File: config.mk
export PLATFORM = ihp-sg13g2
export DESIGN_NAME = if_stage
export DESIGN_NICKNAME = d
export VERILOG_FILES = /design/src/rtl/if_stage.sv
export SDC_FILE = /design/constraint.sdc
export NUM_CORES = 1
export LEC_CHECK = 0
export ABC_AREA = 1
export BUFFER_PORTS_ARGS = -buffer_cell sg13g2_buf_2
export CAP_MARGIN = 25
export CORE_MARGIN = 20
export CORE_UTILIZATION = 30
export CTS_CLUSTER_SIZE = 4
export DETAILED_ROUTE_END_ITERATION = 12
export SYNTH_ARGS = -nofsm -noshare
export SYNTH_HDL_FRONTEND = slang
export SYNTH_SLANG_ARGS = --single-unit
File: constraint.sdc
create_clock -name clk -period 8.9 [get_ports clk]
set_input_delay 1.335 -clock clk [delete_from_list [all_inputs] [get_ports clk]]
set_output_delay 1.335 -clock clk [all_outputs]
set_load 0.02 [all_outputs]
File: src/rtl/if_stage.sv
`default_nettype none
// ============================================================================
//  Module      : if_stage
//  Description : Instruction-fetch stage. Holds the program counter, computes
//                branch targets for conditional (imm19), unconditional
//                (imm26) and register redirects, drives the instruction
//                memory address and registers the fetched instruction into
//                the IF/ID pipeline register with stall and flush control.
//                Optional macro IF_STAGE_PERF_EN adds fetch and redirect
//                event counters (perf_fetched, perf_redirects).
//  Revision    : 1.0 - initial release
// ============================================================================
module if_stage #(
  parameter int                 ADDR_W    = 64,
  parameter int                 INSTR_W   = 32,
  parameter logic [ADDR_W-1:0]  RESET_PC  = '0,
  parameter logic [INSTR_W-1:0] NOP_INSTR = 32'hD503201F
) (
  input  logic               clk,
  input  logic               reset,
  input  logic               stall,
  input  logic               redir_valid,
  input  logic [1:0]         redir_type,
  input  logic [ADDR_W-1:0]  redir_pc,
  input  logic [25:0]        redir_imm,
  input  logic [ADDR_W-1:0]  redir_reg,
  output logic [ADDR_W-1:0]  imem_addr,
  input  logic [INSTR_W-1:0] imem_rdata,
`ifdef IF_STAGE_PERF_EN
  output logic [31:0]        perf_fetched,
  output logic [31:0]        perf_redirects,
`endif
  output logic               id_valid,
  output logic [INSTR_W-1:0] id_instr,
  output logic [ADDR_W-1:0]  id_pc,
  output logic [ADDR_W-1:0]  id_pc_plus4
);

  localparam logic [1:0]        c_REDIR_COND   = 2'b00;
  localparam logic [1:0]        c_REDIR_UNCOND = 2'b01;
  localparam logic [ADDR_W-1:0] c_PC_STEP      = ADDR_W'(4);

  logic [ADDR_W-1:0]  r_pc;
  logic               r_id_valid;
  logic [INSTR_W-1:0] r_id_instr;
  logic [ADDR_W-1:0]  r_id_pc;
  logic [ADDR_W-1:0]  r_id_pc_plus4;

  // Word offsets as signed quantities so the width cast sign-extends them;
  // this also works at the minimum ADDR_W of 28 where imm26<<2 fills the bus.
  logic signed [20:0] w_off19;
  logic signed [27:0] w_off26;
  logic [ADDR_W-1:0]  w_target;
  logic [ADDR_W-1:0]  w_pc_plus4;

  assign w_off19    = {redir_imm[18:0], 2'b00};
  assign w_off26    = {redir_imm[25:0], 2'b00};
  assign w_pc_plus4 = r_pc + c_PC_STEP;

  // Redirect target select; the reserved encoding behaves as a register branch.
  always_comb begin
    w_target = redir_reg;
    case (redir_type)
      c_REDIR_COND:   w_target = redir_pc + ADDR_W'(w_off19);
      c_REDIR_UNCOND: w_target = redir_pc + ADDR_W'(w_off26);
      default:        w_target = redir_reg;
    endcase
  end

  // PC and IF/ID register: reset, then redirect (flush), then stall, then advance.
  always_ff @(posedge clk) begin
    if (reset) begin
      r_pc          <= RESET_PC;
      r_id_valid    <= 1'b0;
      r_id_instr    <= NOP_INSTR;
      r_id_pc       <= '0;
      r_id_pc_plus4 <= '0;
    end else if (redir_valid) begin
      r_pc       <= w_target;
      r_id_valid <= 1'b0;
      r_id_instr <= NOP_INSTR;
    end else if (!stall) begin
      r_pc          <= w_pc_plus4;
      r_id_valid    <= 1'b1;
      r_id_instr    <= imem_rdata;
      r_id_pc       <= r_pc;
      r_id_pc_plus4 <= w_pc_plus4;
    end
  end

`ifdef IF_STAGE_PERF_EN
  logic [31:0] r_perf_fetched;
  logic [31:0] r_perf_redirects;

  // Event counters: a fetch is any edge that loads a valid instruction.
  always_ff @(posedge clk) begin
    if (reset) begin
      r_perf_fetched   <= '0;
      r_perf_redirects <= '0;
    end else if (redir_valid) begin
      r_perf_redirects <= r_perf_redirects + 32'd1;
    end else if (!stall) begin
      r_perf_fetched   <= r_perf_fetched + 32'd1;
    end
  end

  assign perf_fetched   = r_perf_fetched;
  assign perf_redirects = r_perf_redirects;
`endif

  assign imem_addr   = r_pc;
  assign id_valid    = r_id_valid;
  assign id_instr    = r_id_instr;
  assign id_pc       = r_id_pc;
  assign id_pc_plus4 = r_id_pc_plus4;

endmodule
`default_nettype wire

### Yosys cells after proc, flatten, opt, wreduce, memory -nomap -nowiden

Index checks and enable logic that the tools add are counted.

* register bits: 225
* input port bits: 192
* output and inout port bits: 225

* add/sub/neg operators: 3
* eq/ne operators: 2
* muxes and demuxes: 3
* bitwise logic cells: 2
* reductions and logical operators: 3

Operators with widths (count)
* $add A64 B64 Y64: 2
* $mux W64: 2
* $pmux W64 S2: 1
* $add A64 B3 Y64 const B: 1
* $eq A2 B1 Y1 const B: 1
* $logic_not A2 Y1: 1
* $ne A2 B1 Y1 const B: 1
* $not A1 Y1: 2
* $reduce_and A2 Y1: 1
* $reduce_or A2 Y1: 1

### Logic depth before layout (Yosys ltp)

Gate-level depths: netlist of the first run.

* depth after elaboration: 3
* depth in mapped cells: 43
* gate-level depth less buffers: 43

### Least setup slack after synthesis of the first run

No wires, ideal clock.

* kind: input to register
* start: input port redir_type[1]
* end: register r_pc[63] (netlist: imem_addr[63])
* library setup time: 0.122 ns
* arrival: 3.779 ns
* required time: 8.778 ns
* setup slack: 4.999 ns
* cell stages on the path: 24
* path buffers: 8
* cell sequence: buf_1 -> inv_1 -> nand2_1 -> inv_1 -> nor2_1 -> buf_1 -> inv_1 -> nand2_1 -> buf_1 -> buf_1 -> buf_1 -> buf_2 -> buf_1 -> buf_1 -> xnor2_1 -> nor2_1 -> nand2b_1 -> nand2_1 -> a21oi_1 -> nand2_1 -> nand2b_1 -> nand3_1 -> nand2b_1 -> a21oi_1

* word-level cells in the longest chain between the ends: 3

RTL lines
* start, declared: RTL line 23 `input logic [1:0] redir_type,`
* $eq A2 B1 Y1 / $logic_not A2 Y1 (equally long branches): RTL line 63 `case (redir_type)`
* $pmux W64 S2 (*): RTL line 63
* $mux W64 (*): RTL line 78 `end else if (redir_valid) begin`
* end signal, assigned: RTL line 79 `r_pc <= w_target;`
* end signal, assigned: RTL line 83 `r_pc <= w_pc_plus4;`
* end, declared: RTL line 43 `logic [ADDR_W-1:0] r_pc;`

Every way passes the cells marked *; elsewhere a longest branch is shown, timed or not.
A chain may end at the register's enable or synchronous reset.

### Final worst setup path of the first run

Ends and elaborated chain as after synthesis.

==> run_results.csv, run 1 <==
group,metric,value,unit
setup_path,r2r_slack,4.81,ns
logic_synthesis,yosysWarnings,1,
floorplanning,io_pins,417,
setup_path,endpoint_kind,"register",
place,place.gp.congestion,0.571,
timing,drv_fanout,0,
finish,finalInstanceArea,34000,µm²
worst_hold_path,hold_depth,2,
finish,antenna_cells,0,
setup_path,required,9.05,ns
timing,rsz0062_at_grt,"false",
cts,postCtsSetupRepairBufs,0,
place,hpwl,69000,µm
power_and_ir_drop,power.leakage,3290,nW
cts,cts_made_buffers,65,
logic_synthesis,syn_inst,1930,
power_and_ir_drop,vdd_ir_drop_max,1.52,mV
grt,grt_pass1_vias,15000,
timing,finClkSkew,0.00912,ns
cts,clock-root-buffer,"buf_16",
timing,layout_min_cycle_time,4.28,ns
setup_path,start_kind,"input pin",
cts,cts_tree,"done",
grt,antenna_found_initial,1,
cts,hold_buffers,0,
timing,fmax,234,MHz
detailed_routing,dr_wl_metal3,36700,µm
finish,drive_above_1_share,0.192,
detailed_routing,drtIter0Drc,883,
detailed_routing,ant_nets,0,
place,place_area,31000,µm²
logic_synthesis,seq_area_frac_synth,0.426,
floorplanning,core_area,83800,µm²
grt,grt_pass1_wl,115000,µm
floorplanning,fp.dieW,332,µm
finish,syn_to_final_growth,32.5,%
setup_path,worst_ep_arrival_time,4.43,ns
floorplanning,start_util,0.306,
cts,clk_latency,0.29,ns
floorplanning,die_area,111000,µm²
logic_synthesis,syn_avg_cell_area,13.3,µm²
grt,grt_usage,0.0929,
setup_path,rr_endpoint,"imem_addr[53]",
finish,nNetsFinal,2827,
detailed_routing,vias_per_cell,5.69,
status,status,"complete, no violations",
cts,cts.sinks,223,
cts,cts_max_level,3,
power_and_ir_drop,pwr_density_cell,98.6,nW/µm²
worst_hold_path,hold_path_class,"reg -> reg",
cts,clk_pin_slew,0.02,ns
worst_hold_path,hp-start,"id_instr[8]",
floorplanning,tap_cells,0,
timing,finalHoldViolCount,0,
job,max_cap_viol_count,0,
floorplanning,rows,76,
timing,worstMarginPinSlew,0.459,ns
timing,setup_tns,0,ns
detailed_routing,vias,15000,
timing,slew_violations,0,
logic_synthesis,ys_ff_latch,223,
timing,finalSetupViolCount,0,
timing,period_share,0.480,
detailed_routing,wl_per_cell,30.6,µm
grt,grt_max_degree,9,
logic_synthesis,synth-main-ff-cell,"dfrbpq_1",
detailed_routing,drcViolationCount,0,
detailed_routing,metal2Wirelength,40100,µm
detailed_routing,wl_metal4,3870,µm
worst_hold_path,min_to,"id_instr[8]",
logic_synthesis,synthesis.area,25700,µm²
grt,overflow,0,
cts,cts_resized,0,
setup_path,path_class,"in -> reg",
detailed_routing,first_pass_iters,5,
floorplanning,die_h,332,µm
setup_path,r2r_cells,27,
logic_synthesis,ys_types,30,
place,io_buffers,416,
cts,clk_path_buf_depth,3,
finish,fillers,5390,
setup_path,timing.rr.start,"imem_addr[3]",
detailed_routing,wl,80700,µm
timing,slew_headroom,0.817,
setup_path,crit_fanout,8,
==> layout make-up <==
type	instances	area, µm²	area share
tie cells	223	1620	0.0476
multi-input cells	1298	12200	0.360
inverters	267	1460	0.0430
repair buffers	557	4800	0.141
clock inverters	1	5.44	0.000160
clock buffers	65	2950	0.0867
flip-flops and latches	223	10900	0.321
==> registers in the layout, indices dropped and copies added (netlist names) <==
| signal | flops |
|---|---|
| imem_addr | 64 |
| id_pc | 64 |
| id_pc_plus4 | 62 |
| id_valid | 1 |
| id_instr | 32 |
==> metrics by stage <==
stage	power [mW]	hold slack (ns)	utilization	instances	setup WS [ns]
2_1_floorplan	1.72	0.279	-	2152	5.00
3_3_place_gp	1.89	0.278	0.370	2568	4.51
3_5_place_dp	1.89	0.289	0.370	2568	4.37
4_1_cts	3.36	0.295	0.406	2634	4.67
5_1_grt	3.46	0.303	0.406	2634	4.20
6_report	3.35	0.291	0.406	2634	4.62
==> worst max-delay path: stages <==
cell and delay [ns]:
buf_2 0.11, inv_1 0.06, nand2_1 0.05, inv_1 0.10, nor2_1 0.22, inv_1 0.07
nand2_1 0.10, buf_1 0.21, buf_1 0.22, buf_1 0.23, buf_1 0.22, buf_1 0.20
buf_1 0.21, buf_1 0.24, xnor2_1 0.17, inv_1 0.10, nor2_1 0.12, nand4_1 0.18
nand2_1 0.07, nand2b_1 0.06, nand3_1 0.04, nand2b_1 0.07, a21oi_1 0.07
==> worst max path at each step <==
| stage | start | cells past startpoint | endpoint | slack [ns] |
|---|---|---|---|---|
| after floorplan | redir_type[1] | 24 | imem_addr[63] | 5.00 |
| after global placement | redir_type[1] | 29 | imem_addr[62] | 4.51 |
| after detailed placement | redir_type[1] | 23 | imem_addr[63] | 4.37 |
| after CTS | redir_type[1] | 23 | imem_addr[63] | 4.67 |
| after global routing | redir_pc[2] | 44 | imem_addr[61] | 4.20 |
| final | redir_type[1] | 23 | imem_addr[63] | 4.62 |
==> cells in the mapped netlist, drive strengths merged, types with 6 or more instances <==
cell type	count	area [µm²]
nor2b	11	99.8
nand2	251	1830
nand2b	30	294
nor3	22	236
nor4	7	109
nor2	126	943
nand3	65	590
o21ai	223	2020
dfrbpq	223	10900
and2	18	163
xor2	11	160
nand4	12	131
inv	267	1460
or2	6	54.4
buf	141	1030
a22oi	21	228
xnor2	109	1580
a21o	49	622
nand3b	7	88.9
a21oi	313	2840
a221oi	17	247
==> cells in the final DEF, fill, tap and decap left out, types with 21 or more instances in the layout <==
| cell type | count |
|---|---|
| a21oi_1 | 313 |
| o21ai_1 | 223 |
| dfrbpq_1 | 223 |
| nand3_1 | 65 |
| inv_1 | 266 |
| tiehi | 223 |
| nor2_1 | 118 |
| buf_16 | 65 |
| a22oi_1 | 21 |
| buf_2 | 416 |
| buf_1 | 141 |
| nand2_1 | 248 |
| xnor2_1 | 109 |
| nand2b_1 | 26 |
| a21o_1 | 49 |
==> where the power goes <==
group / internal, mW / switching [mW]
Clock: 1.06 / 0.406
Sequential: 1.43 / 0.0344
Combinational: 0.151 / 0.275
Total: 2.63 / 0.716
==> layer usage <==
layer,vias to the layer above,part of all wire,track usage
Metal1,7698,-,-
Metal2,6863,0.50,0.223
Metal3,418,0.45,0.152
Metal4,0,0.048,0.00310
Metal5,-,0,0
==> kinds of logic (layout without fill, tap and decap cells) <==
family / Yosys count / count (layout) / share of synthesized area
other: 1 / 223 / 0.000283
XOR/XNOR: 120 / 120 / 0.0679
buffers and inverters: 408 / 890 / 0.0969
AO/OA/AOI/OAI: 623 / 623 / 0.232
AND/OR/NAND/NOR: 555 / 555 / 0.177
flip-flops: 223 / 223 / 0.426
(Power assumes the default switching activity.)
==> inputs of run 2 (changes only) <==
==> constraint.sdc (replaced) <==
create_clock -name clk -period 4.2 [get_ports clk]
set_input_delay 0.63 -clock clk [delete_from_list [all_inputs] [get_ports clk]]
set_output_delay 0.63 -clock clk [all_outputs]
set_load 0.02 [all_outputs]
==> run 2 against run 1 <==
  * Register-to-register slack got worse by 4.5 ns
  * First-iteration DRC count is 5.3% lower
  * Sequential share of layout area down 0.077 points
  * Critical path depth rose by 6
  * Hold slack about the same
  * Via count grew 0.56%
  * Die area did not move
  * Critical path type is now reg -> reg
  * Critical endpoint is now imem_addr[60]
==> run_results.csv, run 2 (synthesized netlist as in run 1, its figures left out) <==
group,metric,value,unit
finish,nNetsFinal,2836,
grt,grt_max_degree,9,
floorplanning,rows,76,
setup_path,timing.rr.start,"imem_addr[3]",
cts,cts_made_buffers,65,
detailed_routing,wl,81100,µm
finish,multiInputGateArea,12300,µm²
setup_path,cp_num_cells,29,
setup_path,r2r_cells,29,
grt,grt_pass1_wl,115000,µm
grt,grt_usage,0.0929,
floorplanning,die_area,111000,µm²
detailed_routing,drcViolationCount,0,
timing,finalSetupViolCount,0,
finish,drive_above_1_share,0.193,
timing,fmax,258,MHz
floorplanning,start_util,0.306,
cts,clk_latency,0.28,ns
setup_path,required,4.35,ns
place,io_buffers,416,
detailed_routing,vias_per_cell,5.70,
cts,cts.sinks,223,
place,place.gp.congestion,0.571,
timing,drv_fanout,0,
grt,grt_pass1_vias,15100,
cts,cts_max_level,3,
finish,finish.utilization,0.406,
status,status,"complete, no violations",
job,max_cap_viol_count,0,
setup_path,crit_path_end,"imem_addr[60]",
grt,antenna_found_initial,1,
place,hpwl,69500,µm
grt,overflow,0,
timing,rsz0062_at_grt,"false",
place,preCtsSetupSlack,0.408,ns
power_and_ir_drop,power.leakage,3290,nW
cts,clk_path_buf_depth,3,
setup_path,cp_num_buf_inv,3,
cts,clk_pin_slew,0.02,ns
floorplanning,io_pins,417,
timing,fin_ws,0.330,ns
detailed_routing,drtIter0Drc,836,
setup_path,worst_path_max_delay_cell,"dfrbpq_1",
finish,syn_to_final_growth,32.8,%
timing,layout_min_cycle_time,3.87,ns
timing,period_share,0.922,
detailed_routing,ant_nets,0,
timing,setup_tns,0,ns
detailed_routing,wl_metal4,3430,µm
setup_path,slowest_delay,0.22,ns
power_and_ir_drop,pwr_density_cell,208,nW/µm²
setup_path,path_class,"reg -> reg",
detailed_routing,metal2Wirelength,41100,µm
worst_hold_path,hold_depth,2,
timing,slew_headroom,0.811,
cts,cts_tree,"done",
floorplanning,core_area,83800,µm²
floorplanning,fp.dieW,332,µm
timing,finalHoldViolCount,0,
timing,finClkSkew,0.00910,ns
timing,slew_violations,0,
power_and_ir_drop,vdd_ir_drop_max,5.62,mV
setup_path,worst_path_dominant_cell_family,"simple AND/OR/NAND/NOR gates",
floorplanning,tap_cells,0,
floorplanning,die_h,332,µm
finish,fillers,5341,
detailed_routing,wl_per_cell,30.7,µm
setup_path,endpoint_kind,"register",
detailed_routing,vias,15100,
setup_path,start_kind,"register",
worst_hold_path,hold_path_class,"reg -> reg",
finish,mostFrequentLayoutCells,"buf_2, a21oi_1, inv_1",
setup_path,crit_start,"imem_addr[3]",
setup_path,rr_endpoint,"imem_addr[60]",
cts,hold_buffers,0,
cts,clock-root-buffer,"buf_16",
setup_path,r2r_slack,0.33,ns
detailed_routing,first_pass_iters,5,
setup_path,worst_ep_arrival_time,4.02,ns
detailed_routing,dr_wl_metal3,36600,µm
timing,worstMarginPinSlew,0.473,ns
timing,timing.hold.ws,0.290,ns
power_and_ir_drop,p_total,7.10,mW
setup_path,crit_fanout,5,
finish,antenna_cells,0,
detailed_routing,highest_layer,"Metal4",
finish,register_area,10900,µm²
finish,layout_commonest_cell,"buf_2",
-- run 2: changes by cell type in the layout (fill, tap and decap cells not counted) --
cell | previous run | this run
buf_2 | 416 | 419
nor4_1 | 4 | 3
buf_1 | 141 | 147
nor4_2 | 3 | 4
-- run 2: through the flow --
step	instance area [µm²]	cells
after CTS	34100	2641
after global placement	31100	2575
after floorplan	27300	2152
after detailed placement	31100	2575
after global routing	34100	2643
final	34100	2643
-- run 2: worst reg2reg max path: cells and delay by family (launching register included) --
kind / cells / stage delay [ns]
AOI/OAI and AO/OA: 2 / 0.23
xor gates and xnor gates: 1 / 0.12
buffers and inverters: 3 / 0.14
DFF: 1 / 0.22
and+or+nand+nor: 23 / 3.04
-- run 2: layout make-up --
type,instances,area share
multi-input combinational,1298,0.360
sequential,223,0.321
timing repair buffer,566,0.143
clock buffer,65,0.0865
tie,223,0.0475
inverter,267,0.0429
clock inverter,1,0.000160
-- run 2: routing by layer --
metal | track usage | vias up
Metal1 | - | 7713
Metal2 | 0.223 | 6910
Metal3 | 0.152 | 440
Metal4 | 0.00467 | 0
Metal5 | 0 | -
-- run 2: report_power, final --
group	internal [mW]	total (mW)	switching (mW)
combinational	0.321	0.903	0.582
sequential	3.02	3.10	0.0740
clock	2.24	3.10	0.855
-- run 2: worst min-delay path by stage --
stage                             from           to  slack [ns]
after CTS                    id_pc[47]    id_pc[47]        0.29
after global routing         id_pc[47]    id_pc[47]        0.30
final                        id_pc[47]    id_pc[47]        0.29
after detailed placement     id_pc[47]    id_pc[47]        0.28
after floorplan           imem_addr[0]     id_pc[0]        0.28
after global placement     id_instr[8]  id_instr[8]        0.28
-- run 2: timing repair --
| item | in CTS | in global routing |
|---|---|---|
| resized for setup | 0 | 1 |
| setup buffers | 0 | 2 |
| endpoints found under the setup margin | 0 | 3 |
==> inputs of run 3 (changes only) <==
--- a/config.mk
+++ b/config.mk
@@ -9,9 +9,10 @@
 export BUFFER_PORTS_ARGS = -buffer_cell sg13g2_buf_2
 export CAP_MARGIN = 25
 export CORE_MARGIN = 20
-export CORE_UTILIZATION = 30
+export CORE_UTILIZATION = 44
 export CTS_CLUSTER_SIZE = 4
 export DETAILED_ROUTE_END_ITERATION = 12
+export PLACE_DENSITY = 0.68
 export SYNTH_ARGS = -nofsm -noshare
 export SYNTH_HDL_FRONTEND = slang
 export SYNTH_SLANG_ARGS = --single-unit
==> run 3 against run 2 <==
  * Register-to-register slack got worse by 0.05 ns
  * Sequential power barely moved
  * Via count fell by 2.8%
  * Critical endpoint unchanged
==> run_results.csv, run 3 (synthesized netlist as in run 1, its figures left out) <==
group,metric,value,unit
setup_path,timing.rr.start,"imem_addr[3]",
cts,hold_buffers,0,
finish,finalInstanceArea,33900,µm²
place,io_buffers,416,
cts,clk_latency,0.34,ns
cts,cts_tree,"done",
place,place.gp.congestion,0.603,
floorplanning,rows,63,
status,status,"complete, no violations",
timing,finalSetupViolCount,0,
timing,drv_fanout,0,
floorplanning,start_util,0.447,
setup_path,crit_path_end,"imem_addr[60]",
worst_hold_path,hold_path_class,"reg -> reg",
power_and_ir_drop,p_total,6.89,mW
floorplanning,core_area,57400,µm²
finish,layout_commonest_cell,"buf_2",
detailed_routing,drcViolationCount,0,
detailed_routing,first_pass_iters,5,
power_and_ir_drop,power.leakage,1660,nW
setup_path,r2r_cells,29,
detailed_routing,wl_per_cell,27.9,µm
setup_path,r2r_slack,0.27,ns
grt,grt_pass1_wl,107000,µm
setup_path,crit_start,"imem_addr[3]",
grt,grt_max_degree,9,
detailed_routing,vias,14600,
cts,cts.sinks,223,
timing,finalHoldViolCount,0,
detailed_routing,wl,73800,µm
grt,grt_pass1_vias,15000,
timing,slew_violations,0,
floorplanning,die_area,79200,µm²
cts,clk_path_buf_depth,3,
job,max_cap_viol_count,0,
timing,slew_headroom,0.825,
setup_path,crit_fanout,5,
finish,finish.utilization,0.591,
grt,grt_usage,0.118,
timing,period_share,0.935,
cts,clk_pin_slew,0.02,ns
setup_path,worst_path_max_delay_cell,"dfrbpq_1",
timing,layout_min_cycle_time,3.93,ns
timing,setup_tns,0,ns
cts,cts_max_level,3,
setup_path,required,4.40,ns
place,place_area,31100,µm²
finish,drive_above_1_share,0.193,
setup_path,path_class,"reg -> reg",
floorplanning,tap_cells,0,
finish,nNetsFinal,2837,
setup_path,worst_ep_arrival_time,4.13,ns
setup_path,endpoint_kind,"register",
finish,antenna_cells,0,
timing,finClkSkew,0.0135,ns
timing,worstMarginPinSlew,0.440,ns
floorplanning,fp.dieW,282,µm
finish,mostFrequentLayoutCells,"buf_2, a21oi_1, inv_1",
setup_path,start_kind,"register",
finish,syn_to_final_growth,32.1,%
floorplanning,die_h,282,µm
grt,overflow,0,
setup_path,rr_endpoint,"imem_addr[60]",
detailed_routing,ant_nets,0,
cts,cts_made_buffers,65,
setup_path,slowest_delay,0.23,ns
place,hpwl,62100,µm
timing,fmax,255,MHz
cts,clock-root-buffer,"buf_8",
grt,antenna_found_initial,0,
power_and_ir_drop,vdd_ir_drop_max,7.14,mV
power_and_ir_drop,pwr_density_cell,203,nW/µm²
detailed_routing,vias_per_cell,5.54,
floorplanning,io_pins,417,
detailed_routing,drtIter0Drc,824,
==> run 3: cell count changes in the layout (fill, tap and decap cells not counted) <==
| cell | change |
|---|---|
| buf_16 | -9 |
| buf_8 | +9 |
| buf_1 | +4 |
| buf_2 | -3 |
| nand2_1 | -1 |
| nand2_2 | +1 |
| nor3_1 | -1 |
| nor3_2 | +1 |
==> run 3: final cells by class <==
type,count,area (µm²)
clock buffers,65,2750
clock inverters,1,5.44
fillers,3192,23500
inverters,267,1460
multi-input cells,1298,12300
flip-flops and latches,223,10900
tie cells,223,1620
repair buffers,567,4870
==> run 3: worst min path at each step <==
stage | slack [ns] | to | from | depth (start not counted)
after floorplan | 0.28 | id_pc[0] | imem_addr[0] | 2
after global placement | 0.28 | id_pc[47] | id_pc[47] | 2
after detailed placement | 0.29 | id_instr[8] | id_instr[8] | 2
after CTS | 0.30 | id_instr[8] | id_instr[8] | 2
after global routing | 0.32 | id_pc_plus4[62] | id_pc_plus4[62] | 2
final | 0.30 | id_pc[47] | id_pc[47] | 2
==> run 3: metrics by stage <==
| stage | std cells | setup slack (ns) | hold WS (ns) |
|---|---|---|---|
| 6_report | 2644 | 0.275 | 0.298 |
| 5_1_grt | 2644 | -0.000501 | 0.319 |
| 4_1_cts | 2636 | 0.397 | 0.298 |
| 3_5_place_dp | 2570 | 0.419 | 0.291 |
| 3_3_place_gp | 2570 | 0.522 | 0.276 |
| 2_1_floorplan | 2152 | 1.00 | 0.279 |
==> run 3: critical path, delay by kind of cell, from the launching register on <==
family | cells | cell delay (ns)
flip-flops | 1 | 0.23
buffers and inverters | 3 | 0.14
XOR/XNOR | 1 | 0.13
AND/OR/NAND/NOR | 23 | 3.02
AO/OA/AOI/OAI | 2 | 0.27
==> run 3: layer usage <==
metal   GRT usage  vias up  routed length, µm
Metal3      0.213      315              36700
Metal5          0        -                 48
Metal1          -     7693                  -
Metal4    0.00379       10               2210
Metal2      0.260     6625              34800
==> run 3: repair_timing <==
item | CTS | global route
setup buffers | 0 | 8
endpoints found under the setup margin | 0 | 4
gates resized for setup | 0 | 3
==> run 3: power breakdown <==
| group | internal [mW] | total, mW | switching, mW |
|---|---|---|---|
| clock network | 2.07 | 2.90 | 0.829 |
| logic | 0.319 | 0.888 | 0.568 |
| registers | 3.02 | 3.10 | 0.0744 |
